File: src/rtl/mem_arbiter.sv
// Two-port (instruction fetch / data) arbiter in front of a single-port memory.
// One transaction is in flight at a time. Data requests are favoured, but an
// instruction request is never starved for more than MAX_STREAK data grants.
module mem_arbiter #(
    parameter int ADDR_W     = 8,
    parameter int DATA_W     = 16,
    parameter int MEM_LAT    = 1,
    parameter int MAX_STREAK = 3
) (
    input  logic              clk,
    input  logic              reset,
    input  logic              i_req,
    input  logic [ADDR_W-1:0] i_addr,
    output logic              i_valid,
    output logic [DATA_W-1:0] i_rdata,
    input  logic              d_req,
    input  logic              d_we,
    input  logic [ADDR_W-1:0] d_addr,
    input  logic [DATA_W-1:0] d_wdata,
    output logic              d_valid,
    output logic [DATA_W-1:0] d_rdata,
    output logic              mem_en,
    output logic              mem_we,
    output logic [ADDR_W-1:0] mem_addr,
    output logic [DATA_W-1:0] mem_wdata,
    input  logic [DATA_W-1:0] mem_rdata,
    output logic              busy
);

    typedef enum logic [1:0] {
        IDLE   = 2'd0,
        ACCESS = 2'd1,
        WAIT   = 2'd2,
        RESP   = 2'd3
    } state_t;

    state_t      state;
    logic [2:0]  streak;
    logic [1:0]  wait_cnt;
    logic        win_i;     // 1 = current transaction belongs to the fetch port

    // Data wins unless the fetch port has already waited out MAX_STREAK data grants.
    logic grant_d;
    always_comb begin
        grant_d = d_req && !(i_req && (streak == 3'(MAX_STREAK)));
    end

    // Transaction FSM with all outputs registered.
    always_ff @(posedge clk) begin
        if (reset) begin
            state     <= IDLE;
            streak    <= 3'd0;
            wait_cnt  <= 2'd0;
            win_i     <= 1'b0;
            mem_en    <= 1'b0;
            mem_we    <= 1'b0;
            mem_addr  <= '0;
            mem_wdata <= '0;
            i_valid   <= 1'b0;
            d_valid   <= 1'b0;
            i_rdata   <= '0;
            d_rdata   <= '0;
            busy      <= 1'b0;
        end else begin
            case (state)
                IDLE: begin
                    i_valid <= 1'b0;
                    d_valid <= 1'b0;
                    if (grant_d) begin
                        win_i     <= 1'b0;
                        mem_we    <= d_we;
                        mem_addr  <= d_addr;
                        mem_wdata <= d_wdata;
                        streak    <= i_req ? streak + 3'd1 : 3'd0;
                        mem_en    <= 1'b1;
                        busy      <= 1'b1;
                        state     <= ACCESS;
                    end else if (i_req) begin
                        win_i     <= 1'b1;
                        mem_we    <= 1'b0;
                        mem_addr  <= i_addr;
                        streak    <= 3'd0;
                        mem_en    <= 1'b1;
                        busy      <= 1'b1;
                        state     <= ACCESS;
                    end else begin
                        busy      <= 1'b0;
                    end
                end
                ACCESS: begin
                    mem_en <= 1'b0;
                    mem_we <= 1'b0;
                    if (mem_we) begin
                        // Stores complete without waiting for the memory.
                        i_valid <= win_i;
                        d_valid <= !win_i;
                        state   <= RESP;
                    end else begin
                        wait_cnt <= 2'd0;
                        state    <= WAIT;
                    end
                end
                WAIT: begin
                    if (wait_cnt == 2'(MEM_LAT - 1)) begin
                        // mem_rdata is valid in this final WAIT cycle.
                        if (win_i) begin
                            i_rdata <= mem_rdata;
                        end else begin
                            d_rdata <= mem_rdata;
                        end
                        i_valid <= win_i;
                        d_valid <= !win_i;
                        state   <= RESP;
                    end else begin
                        wait_cnt <= wait_cnt + 2'd1;
                    end
                end
                RESP: begin
                    i_valid <= 1'b0;
                    d_valid <= 1'b0;
                    busy    <= 1'b0;
                    state   <= IDLE;
                end
                default: begin
                    state <= IDLE;
                end
            endcase
        end
    end

endmodule
File: config.mk
export PLATFORM = asap7
export DESIGN_NAME = mem_arbiter
export DESIGN_NICKNAME = d
export VERILOG_FILES = /design/src/rtl/mem_arbiter.sv
export SDC_FILE = /design/constraint.sdc
export NUM_CORES = 1
export LEC_CHECK = 0
export ABC_AREA = 0
export BUFFER_PORTS_ARGS = -buffer_cell BUFx3_ASAP7_75t_R
export CAP_MARGIN = 10
export CORE_MARGIN = 1
export CORE_UTILIZATION = 25
export CORNER = TC
export DETAILED_ROUTE_END_ITERATION = 12
export SYNTH_ARGS = -nofsm -noshare
export SYNTH_HDL_FRONTEND = slang
export SYNTH_SLANG_ARGS = --single-unit
export TNS_END_PERCENT = 5
File: constraint.sdc
# times in ps, capacitances in fF
create_clock -name clk -period 530 [get_ports clk]
set_clock_uncertainty 10 [all_clocks]
set_input_delay 0 -clock clk [delete_from_list [all_inputs] [get_ports clk]]
set_output_delay 0 -clock clk [all_outputs]
set_load 0.5 [all_outputs]
# Word level (Yosys, flattened, before mapping)
# Index checks and enable logic that the tools add are counted.
totals:
  out_inout_bits: 61
  reg_bits: 69
  elab_cells: 73
classes:
  n_reduce_logical: 19
  add_sub_neg: 2
  n_mux: 29
  n_bitwise: 1
  n_eq_ne: 9
op_table:
  columns: ["op", "n"]
  rows:
  - ["$mux 8", 2]
  - ["$mux 1", 12]
  - ["$mux 2", 5]
  - ["$reduce_and 2->1", 5]
  - ["$mux 3", 3]
  - ["$reduce_and 3->1", 3]
  - ["$ne 2x2->1 const B", 4]
  - ["$pmux 2 s4", 1]
  - ["$reduce_bool 2->1", 4]
  - ["$pmux 1 s2", 3]
  - ["$pmux 1 s3", 2]
  - ["$eq 2x2->1 const B", 2]
  - ["$logic_not 2->1", 2]
  - ["$pmux 2 s2", 1]
  - ["$add 3x1->3 const B", 1]
  - ["$eq 3x2->1 const B", 1]
  - ["$ne 3x3->1 const B", 1]
  - ["$add 2x1->2 const B", 1]
  - ["$eq 2x1->1 const B", 1]
  - ["$logic_and 1x1->1", 2]
  - ["$logic_not 1->1", 2]
  - ["$reduce_or 2->1", 1]
  - ["$not 1->1", 1]

# Depth between registers and ports, before layout
# Gate-level depths: netlist of run 1.
depth:
  word_depth: 6
  depth_mapped: 6

# Worst setup path after synthesis of run 1
# Ideal clock, no wire load.
synth_timing:
  kind: "register to register"
  from: "register state[0]"
  to: "register i_rdata[2]"
  stages_incl_launch_ff: 7
  required_ps: 499.9
  arrival_ps: 216.5
  slack_ps: 283.4
  path_buffers: 2
  cell_sequence: "DFFHQNx1 > BUFx12f > INVx5 > OR4x2 > BUFx6f > NAND2x1 > OA211x2"
synth_via:
  elab_chain_cells: 2
synth_lines:
  columns: ["item", "line", "text"]
  rows:
  - ["from (decl)", "37", "state_t state;"]
  - ["from (signal assigned)", "51", "state <= IDLE;"]
  - ["from (signal assigned)", "77", "state <= ACCESS;"]
  - ["from (signal assigned)", "85", "state <= ACCESS;"]
  - ["$eq 2x2->1", "65", "case (state)"]
  - ["$reduce_and 3->1 (no line)", null, null]
  - ["to (signal assigned)", "107", "i_rdata <= mem_rdata;"]
  - ["to (decl)", "15", "output logic [DATA_W-1:0] i_rdata,"]
# Every way passes these cells.
# A chain may end at the register's enable or synchronous reset.

# Worst setup path after layout of run 1
layout_timing:
  from: "register state[0]"
  to: "register d_rdata[0]"
layout_via:
  elab_chain_cells: 2
layout_lines:
  columns: ["item", "line", "text"]
  rows:
  - ["$eq 2x2->1", "65", null]
  - ["$reduce_and 3->1 (no line)", null, null]
  - ["to (signal assigned)", "109", "d_rdata <= mem_rdata;"]
  - ["to (decl)", "21", "output logic [DATA_W-1:0] d_rdata,"]
# Every way passes these cells.

==> impl_summary.txt, run 1 <==
----------------------------------------------------
[Clock network]
  Clock latency of the later-clocked register in the worst-skew pair ... ~62 ps
  TritonCTS clock tree ... built
  # Post-CTS Setup Buffers ... 0
  CTS root buffer ... BUFx4
  CTS Hold Bufs ... 109
  Maximum level of the CTS H-tree ... 3
  Clk slew on worst S/H paths ... 21 ps
  TritonCTS Sinks ... 69
  Number of buffers on the longest clock path ... 2
  Resize count post-CTS ... 0
  CTS buffer count ... 9

[Critical path]
  Ordered cell list for the critical path ... INVx5 > OR4x2 > NAND2x1 > OA211x2 > BUFx2
  Number of cells on the worst reg-to-reg path ... 5
  Destination of the worst register-to-register timing path ... d_rdata[0]$_SDFFE_PP0P_
  CP Capture Type ... register
  Setup Crit Path Kind ... reg2reg
  Biggest fanout along the worst timing path ... 32
  Highest-delay cell along the critical path ... DFFHQNx1
  Crit path DAT ... 379 ps
  Beginning of the worst register-to-register path ... state[0]$_SDFFE_PP0P_
  Critical path launch point type ... register
  Worst-case register-to-register setup slack ... around 190 ps
  Data required time at the worst endpoint ... approximately 570 ps
  Slowest cell delay on critical path ... 107 ps

[Synth]
  Sequential fraction of the synthesis area ... a little under half
  Number of nets produced by synthesis ... 395
  Synthesized instance count ... about 340
  Count of different cell masters after synthesis ... 25
  Number of register bits inferred by synthesis ... 69
  Average instance area after synthesis ... about 0.13 um2
  Synth Warn # ... 1
  Cell area after technology mapping ... between 40 and 50 um2

[Floorplanning]
  DIE WIDTH ... approximately 15 um
  Number of ports placed on the die boundary ... between 100 and 150
  Number of placement rows ... 48
  Area of the core ... between 150 and 200 um2
  Vert. Die Dim ... around 15 um
  Initial Utilization ... approximately 26%
  Die Outline Area ... around 230 um2

[Route]
  Average wire per standard cell ... about 1.4 um
  Iteration count of the initial detailed-routing pass ... 4
  Iteration-0 DRC count of the detailed router ... between 90 and 100
  Via count ... around 3,900
  Post-detailed-route count of antenna-violating nets ... 0
  Routed wire length ... around 1000 um
  Post-route DRC ... 0
  Via-per-instance ratio ... around 5.5

[Global routing]
  Via count of the first global-routing pass ... between 3,000 and 4,000
  Wire length of the first global-routing pass ... approximately 1600 um
  Leftover overflow at the end of global routing ... 0
  GR Util All Layers ... under 10%
  Pin count of the biggest net entering global routing ... between 60 and 70

[Layout]
  Design area ... 68.0 um2
  Filler Cells Inserted ... roughly 770
  Register Area ... ~20 um2
  Fraction of layout cells with a size suffix above 1 ... around three fifths
  Number of nets in the layout ... 671
  Synth-to-layout area growth ... 55.6%
  Multi-input gate area in the final layout ... ~18 um2
  Share of the core filled with cells in the final layout ... around 40%
  Antenna diode count ... 0

[Hold path]
  Classification of the worst-slack hold path ... in2reg
  Worst hold stages ... 5
  Worst hold path endpoint ... streak[2]$_SDFFE_PP0P_
  Hold path start ... d_req

[Job]
  Max-cap violations ... 0

[Timing]
  Setup violations, final ... 0
  Setup tns final ... 0 ps
  Number of failing hold endpoints at the final stage ... 0
  Worst slew margin relative to its limit ... between 30% and 40%
  Total count of max-transition violations in the final report ... 0
  Actual transition at the worst max-transition pin ... roughly 210 ps
  Timing-limited maximum frequency ... approximately 3000 MHz
  Clock period minus worst slack ... 339 ps
  Final cycle utilization of the critical path ... ~64%
  Setup repair after global routing missed its margin ... no

[Pwr]
  Leak ... between 60 and 70 nW
  Power per Cell Area ... roughly 6800 nW/um2
  Worst voltage drop across the vdd grid ... 0.00129 V
  Power Total ... ~0.47 mW

[Placement]
  Post-placement cell area ... between 50 and 60 um2
  GPL Wtd Cong ... approximately 0.53
  Port bufs ... ~110
  Sum of net half-perimeters after detailed placement ... roughly 650 um

[Outcome]
  Status ... completed

----------------------------------------------------
[worst max-delay path, delay by kind of cell, from the launching register on]
family                 cells  cell delay [ps]
AO/OA/AOI/OAI              1               31
buffers and inverters      2               41
flip-flops                 1              107
AND/OR/NAND/NOR            2              118
[power by group]
| group | total (mW) | switching, mW | internal, mW |
|---|---|---|---|
| combinational | 0.169 | 0.0661 | 0.103 |
| sequential | 0.212 | 0.0190 | 0.193 |
| clock | 0.0841 | 0.0482 | 0.0359 |
[per-layer routing]
layer / global-route usage [%] / wire [um] / vias to the layer above
M4: 2.95 / 113 / 52
M7: 0 / 0 / -
M6: 0 / 0 / 0
M3: 9.74 / 473 / 202
M1: - / - / 1660
M5: 2.36 / 45 / 0
M2: 10.9 / 389 / 2005
[registers in the layout (all words and copies together) (netlist names)]
register and cells:
mem_addr 8, mem_we 1, busy 1, state 2, d_valid 1, win_i 1, i_valid 1, d_rdata 16
mem_wdata 16, wait_cnt 2, i_rdata 16, streak 3, mem_en 1
[cells in the final DEF (no fill, tap or decap), drive strengths merged]
cell type	Yosys	layout
BUF	21	297
DFFHQN	69	69
INV	69	69
NAND2	51	51
OA211	51	51
OR3	17	17
OA21	14	14
AND3	12	12
AO21	8	8
NOR2	7	7
AND2	6	6
OR4	5	5
AOI21	3	3
OR2	2	2
OAI22	2	2
NAND3	2	2
XNOR2	1	1
OAI21	1	1
AND4	1	1
[logic make-up after synthesis]
| kind of cell | Yosys count | share of synthesized area (%) |
|---|---|---|
| xor+xnor | 1 | 0.367 |
| buf+inv | 90 | 11.9 |
| compound gates | 79 | 20.2 |
| simple gates | 103 | 21.5 |
| flops | 69 | 46.0 |
[through the flow]
stage,setup WS (ps),std cells,hold slack [ps]
after global placement,218,531,9.13
after floorplan,283,342,9.40
after detailed placement,213,531,9.59
final,191,714,7.65
after CTS,198,651,-43.1
after global routing,179,714,4.84
[synth_stat cells]
cell	count	share of area [%]
INVx1	68	6.8
AO21x1	8	1.6
OAI22x1	2	0.67
OR3x1	17	3.4
BUFx3	7	1.4
OR4x1	3	0.70
INVx5	1	0.23
OAI21x1	1	0.27
OR2x2	2	0.40
BUFx6f	4	1.3
BUFx12f	1	0.60
NAND3x2	1	0.67
AND3x1	12	2.4
AND4x1	1	0.23
DFFHQNx1	69	46
OA211x2	51	14
NAND3x1	1	0.37
AOI21x1	3	0.80
OR4x2	2	0.53
NOR2x1	7	1.4
XNOR2x2	1	0.37
OA21x2	14	3.3
AND2x2	6	1.2
BUFx2	9	1.5
NAND2x1	51	10
[cell type report]
cell class,instances,area share (%)
clock buffer,11,1.63
sequential,69,29.6
tap,96,4.11
multi-input combinational,183,27.0
inverter,69,4.54
timing repair buffer,286,33.1
[how the worst max path moves through the flow]
stage / depth (start not counted) / endpoint / slack (ps) / from
after CTS: 5 / d_rdata[3]$_SDFFE_PP0P_ / 198 / state[0]$_SDFFE_PP0P_
after detailed placement: 4 / d_rdata[8]$_SDFFE_PP0P_ / 213 / state[0]$_SDFFE_PP0P_
after global routing: 5 / i_rdata[2]$_SDFFE_PP0P_ / 179 / state[0]$_SDFFE_PP0P_
after floorplan: 6 / i_rdata[2]$_SDFFE_PP0P_ / 283 / state[0]$_SDFFE_PP0P_
final: 5 / d_rdata[0]$_SDFFE_PP0P_ / 191 / state[0]$_SDFFE_PP0P_
after global placement: 4 / d_rdata[0]$_SDFFE_PP0P_ / 218 / state[0]$_SDFFE_PP0P_
No activity file was read; power rests on OpenSTA's default activity.
==> run 2, diff against run 1 <==
clock period = 331 ps   (was 530 ps; I/O delays follow)
==> run 2 against run 1 <==
Net effect:
- fmax is 11% higher
- setup slack lost 160 ps
- clock-buffer cell count rose by 4
- design area is 1.4% higher
- non-clock buffer count increased by 4
- combinational power increased by 64%
- sequential share of layout area fell by 0.42 points
- die area unchanged
- worst hold slack got worse by 0.39 ps
- via count rose by 0.15%
- flip-flop and latch count did not move
- critical endpoint is now mem_wdata[12]$_SDFFE_PP0P_
==> impl_summary.txt, run 2 (synthesis gave the netlist of run 1 again) <==
----------------------------------------------------
[Outcome]
  Status ... completed

[Timing]
  Setup violations, final ... 0
  Setup tns final ... 0 ps
  Worst hold slack ... 7.25 ps
  Timing-limited maximum frequency ... 3290 MHz
  Worst slew margin relative to its limit ... 39.2%
  Final cycle utilization of the critical path ... roughly 90%
  Clock period minus worst slack ... approximately 300 ps
  Total count of max-transition violations in the final report ... 0
  Actual transition at the worst max-transition pin ... a little under 200 ps
  Number of failing hold endpoints at the final stage ... 0
  Setup repair after global routing missed its margin ... no

[Critical path]
  Destination of the worst register-to-register timing path ... mem_wdata[12]$_SDFFE_PP0P_
  Highest-delay cell along the critical path ... DFFHQNx1
  Crit path DAT ... about 350 ps
  CP Capture Type ... register
  Data required time at the worst endpoint ... ~380 ps
  Number of cells on the worst reg-to-reg path ... 6
  Biggest fanout along the worst timing path ... 35
  Critical path launch point type ... register
  Slowest cell delay on critical path ... 90 ps
  Worst-case register-to-register setup slack ... between 20 and 30 ps
  Beginning of the worst register-to-register path ... state[1]$_SDFFE_PP0P_
  Origin of the worst setup path ... state[1]$_SDFFE_PP0P_
  Setup Crit Path Kind ... reg2reg
  Endpoint of the most critical setup path ... mem_wdata[12]$_SDFFE_PP0P_
  Ordered cell list for the critical path ... NAND3x1 > AO21x1 > BUFx3 > NAND2x1 > OA211x2 > BUFx2

[Layout]
  Antenna diode count ... 0
  Largest registers ... d_rdata (16), i_rdata (16), mem_wdata (16)
  Fraction of layout cells with a size suffix above 1 ... 61.3%
  Fin cells ... between 700 and 800
  Most frequent standard cell in the layout excluding fill and tap cells ... BUFx2
  Top library cells by usage in the layout, fill and taps aside ... BUFx2 (174), BUFx3 (116), DFFHQNx1 (69)
  Synth-to-layout area growth ... 57.9%
  Number of nets in the layout ... slightly below 700
  Filler Cells Inserted ... a little under 800

[Global routing]
  Via count of the first global-routing pass ... roughly 3,700
  GR Util All Layers ... approximately 5.5%
  Pin count of the biggest net entering global routing ... 65
  Leftover overflow at the end of global routing ... 0
  Wire length of the first global-routing pass ... 1650 um

[Job]
  Max-cap violations ... 0

[Hold path]
  Classification of the worst-slack hold path ... in2reg

[Clock network]
  TritonCTS clock tree ... built
  # Post-CTS Setup Buffers ... 0
  Clock latency of the later-clocked register in the worst-skew pair ... about 62 ps
  Maximum level of the CTS H-tree ... 3
  Number of buffers on the longest clock path ... 2
  CTS root buffer ... BUFx4
  CTS buffer count ... 9
  Clk slew on worst S/H paths ... 23 ps
  TritonCTS Sinks ... 69

[Route]
  Post-detailed-route count of antenna-violating nets ... 0
  Iteration count of the initial detailed-routing pass ... 3
  Average wire per standard cell ... between 1 and 1.5 um
  Iteration-0 DRC count of the detailed router ... 99
  Post-route DRC ... 0
  Via count ... just under 4,000
  Routed wire length ... between 1000 and 1500 um
  Via-per-instance ratio ... between 5 and 6

[Placement]
  Port bufs ... ~110
  Placed instance count ... 535
  GPL Wtd Cong ... 0.534
  Sum of net half-perimeters after detailed placement ... between 600 and 700 um

[Floorplanning]
  Number of ports placed on the die boundary ... approximately 110
  Number of placement rows ... 48
  Vert. Die Dim ... ~15 um
  Initial Utilization ... about a quarter
  Die Outline Area ... roughly 230 um2
  Area of the core ... approximately 170 um2
  DIE WIDTH ... ~15 um

[Pwr]
  Worst voltage drop across the vdd grid ... around 0.0022 V
  Power per Cell Area ... 11,400 nW/um2
  Leak ... about 67 nW

----------------------------------------------------
-- run 2: cell count changes in the layout (fill, tap and decap cells not counted), sizes merged --
cell / delta
BUF: +8
-- run 2: critical path: cells and delay by family, from the launching register on --
kind,cells,cell delay [ps]
and+or+nand+nor,2,49
DFF,1,90
buffers and inverters,2,68
AOI/OAI and AO/OA,2,60
-- run 2: layout make-up --
cell class | instances | area [um2] | area share (%)
Tap cell | 96 | 2.80 | 4.06
Timing Repair Buffer | 290 | 23.0 | 33.3
Clock buffer | 15 | 1.62 | 2.35
Sequential cell | 69 | 20.1 | 29.2
Multi-Input combinational cell | 183 | 18.4 | 26.7
Inverter | 69 | 3.09 | 4.48
-- run 2: timing repair --
item	in CTS	in global routing
gates resized for setup	0	0
hold buffers	112	60
endpoints found under the hold margin	64	17
-- run 2: report_power, final --
part           switching [mW]  internal (mW)
Combinational           0.110          0.167
Sequential             0.0284          0.309
Clock                  0.0850         0.0837
Total                   0.223          0.560
-- run 2: through the flow --
stage          worst slack, ps  utilization [%]  total power, mW  cell area [um2]
2_1_floorplan             84.4                -            0.503             43.7
6_report                  26.8             40.4            0.783             69.0
3_5_place_dp              48.3             32.1            0.572             54.9
3_3_place_gp              55.1             32.1            0.571             54.9
4_1_cts                   33.4             37.9            0.768             64.6
5_1_grt                   15.8             40.4            0.813             69.0
-- run 2: worst min path at each step --
stage / slack, ps / cells after the start / end / start
finish: 7 / 5 / streak[2]$_SDFFE_PP0P_ / d_req
global route: 4 / 5 / mem_wdata[7]$_SDFFE_PP0P_ / d_wdata[7]
CTS: -43 / 2 / d_rdata[15]$_SDFFE_PP0P_ / mem_rdata[15]
detailed placement: 10 / 2 / i_valid$_SDFFE_PP0P_ / reset
global placement: 9 / 2 / d_valid$_SDFFE_PP0P_ / reset
floorplan: 9 / 1 / d_rdata[0]$_SDFFE_PP0P_ / mem_rdata[0]
-- run 2: per-layer routing --
| metal | wire length (um) | vias to the layer above | global-route usage, % |
|---|---|---|---|
| M3 | 480 | 206 | 9.76 |
| M1 | - | 1672 | - |
| M4 | 114 | 55 | 3.19 |
| M7 | 0 | - | 0 |
| M6 | 0 | 0 | 0 |
| M2 | 420 | 1992 | 11.7 |
| M5 | 49 | 0 | 2.34 |
==> run 3, diff against run 2 <==
clock period = 380 ps   (was 331 ps; I/O delays follow)
==> run 3 against run 2 <==
Net effect:
- fmax down 6.2%
- critical endpoint is now d_rdata[3]$_SDFFE_PP0P_
- cell count down 0.14%
- flip-flop and latch count unchanged
- sequential power down 13%
- wire length up 0.38%
- global-route usage about the same
==> impl_summary.txt, run 3 (synthesis gave the netlist of run 1 again) <==
----------------------------------------------------
[Timing]
  Actual transition at the worst max-transition pin ... 204 ps
  Final setup margin ... around 56 ps
  Worst hold slack ... ~5.8 ps
  Setup repair after global routing missed its margin ... no
  Setup tns final ... 0 ps
  Number of failing hold endpoints at the final stage ... 0
  Worst slew margin relative to its limit ... between 30% and 40%
  Final cycle utilization of the critical path ... between 80% and 90%
  Timing-limited maximum frequency ... slightly above 3000 MHz
  Total count of max-transition violations in the final report ... 0
  Setup violations, final ... 0
  Clock period minus worst slack ... between 300 and 400 ps

[Floorplanning]
  Area of the core ... approximately 170 um2
  DIE WIDTH ... around 15 um
  Number of ports placed on the die boundary ... between 100 and 150
  Die Outline Area ... 232 um2
  Number of placement rows ... between 40 and 50
  Initial Utilization ... around a quarter
  Vert. Die Dim ... between 15 and 20 um

[Global routing]
  Wire length of the first global-routing pass ... about 1600 um
  Via count of the first global-routing pass ... 3,644
  Pin count of the biggest net entering global routing ... 65
  Leftover overflow at the end of global routing ... 0
  GR Util All Layers ... under 10%

[Hold path]
  Classification of the worst-slack hold path ... in2reg
  Hold path start ... reset

[Route]
  Post-detailed-route count of antenna-violating nets ... 0
  Post-route DRC ... 0
  Iteration-0 DRC count of the detailed router ... 80
  Via-per-instance ratio ... around 5.4
  Average wire per standard cell ... between 1 and 1.5 um
  Routed wire length ... 1070 um
  Via count ... 3,923
  Iteration count of the initial detailed-routing pass ... 4

[Placement]
  Port bufs ... 113
  Placed instance count ... 532
  Pre-CTS setup slack ... 78.4 ps
  GPL Wtd Cong ... approximately 0.53
  Sum of net half-perimeters after detailed placement ... 666 um

[Layout]
  Number of nets in the layout ... roughly 670
  Multi-input gate area in the final layout ... approximately 18 um2
  Filler Cells Inserted ... 758
  Register Area ... roughly 20 um2
  Fin cells ... 721
  Fraction of layout cells with a size suffix above 1 ... 61.3%
  Antenna diode count ... 0
  Synth-to-layout area growth ... 59.5%
  Top library cells by usage in the layout, fill and taps aside ... BUFx2 (173), BUFx3 (115), DFFHQNx1 (69)
  Most frequent standard cell in the layout excluding fill and tap cells ... BUFx2
  Largest registers ... d_rdata (16), i_rdata (16), mem_wdata (16)

[Critical path]
  Number of buffer and inverter instances along the worst setup path ... 1
  Top delay family on crit path ... simple AND/OR/NAND/NOR gates
  Ordered cell list for the critical path ... OR4x2 > NAND2x1 > OA211x2 > BUFx2
  Setup Crit Path Kind ... reg2reg
  Crit path DAT ... ~370 ps
  Highest-delay cell along the critical path ... OR4x2
  Critical path launch point type ... register
  Slowest cell delay on critical path ... 106 ps
  Biggest fanout along the worst timing path ... 32
  Origin of the worst setup path ... state[1]$_SDFFE_PP0P_
  Data required time at the worst endpoint ... 421 ps
  CP Capture Type ... register
  Beginning of the worst register-to-register path ... state[1]$_SDFFE_PP0P_

[Clock network]
  Clock latency of the later-clocked register in the worst-skew pair ... 63 ps
  Maximum level of the CTS H-tree ... 3
  # Post-CTS Setup Buffers ... 0
  TritonCTS Sinks ... 69
  CTS root buffer ... BUFx4
  CTS buffer count ... 9
  Number of buffers on the longest clock path ... 2
  TritonCTS clock tree ... built
  CTS Hold Bufs ... 110
  Clk slew on worst S/H paths ... 24 ps
  Resize count post-CTS ... 0

[Outcome]
  Status ... completed

[Pwr]
  Power per Cell Area ... between 10,000 and 15,000 nW/um2
  Worst voltage drop across the vdd grid ... ~0.0023 V
  Leak ... 67.9 nW

[Job]
  Max-cap violations ... 0

----------------------------------------------------
[run 3: cell types whose count changed in the layout (fill, tap and decap cells not counted)]
cell / before / now
BUFx6f: 2 / 0
BUFx4f: 3 / 1
BUFx10: 1 / 3
BUFx2: 174 / 173
BUFx3: 116 / 115
INVx5: 1 / 2
BUFx24: 0 / 2
[run 3: cell type report]
class                   instances  share of cell area, %
repair buffers                288                   32.5
multi-input cells             183                   26.4
well taps                      96                   4.02
flip-flops and latches         69                   28.9
clock buffers                  15                   3.62
inverters                      69                   4.43
clock inverters                 1                  0.146
[run 3: routing by layer]
metal	routed length, um	GRT usage, %	vias up
M7	0	0	-
M6	0	0	0
M5	39	2.14	0
M4	122	3.16	54
M3	512	10.4	221
M2	394	10.9	1979
M1	-	-	1669
[run 3: final timing paths]
| path | endpoint | slack [ps] | depth (start not counted) |
|---|---|---|---|
| hold / removal | i_valid$_SDFFE_PP0P_ | 6 | 6 |
| setup reg to reg | d_rdata[3]$_SDFFE_PP0P_ | 56 | 4 |
| hold reg to reg | streak[2]$_SDFFE_PP0P_ | 45 | 1 |
| setup / recovery | d_rdata[3]$_SDFFE_PP0P_ | 56 | 4 |
[run 3: worst min-delay path, stage by stage]
cell and delay, ps:
BUFx2 13, BUFx2 15, BUFx2 16, BUFx3 16
BUFx2 23, AOI21x1 10
[run 3: power by group]
| part | switching (mW) | leakage (nW) | internal (mW) |
|---|---|---|---|
| Sequential | 0.0254 | 15.4 | 0.269 |
| Clock | 0.0804 | 3.69 | 0.134 |
| Combinational | 0.0945 | 48.8 | 0.144 |
| Total | 0.200 | 67.9 | 0.546 |
[run 3: through the flow]
stage                     cell area, um2  power (mW)  utilization, %
final                               69.7       0.747            40.8
after global routing                69.7       0.773            40.8
after CTS                           65.1       0.734            38.1
after detailed placement            54.5       0.496            31.9
after global placement              54.5       0.495            31.9
after floorplan                     43.7       0.438               -
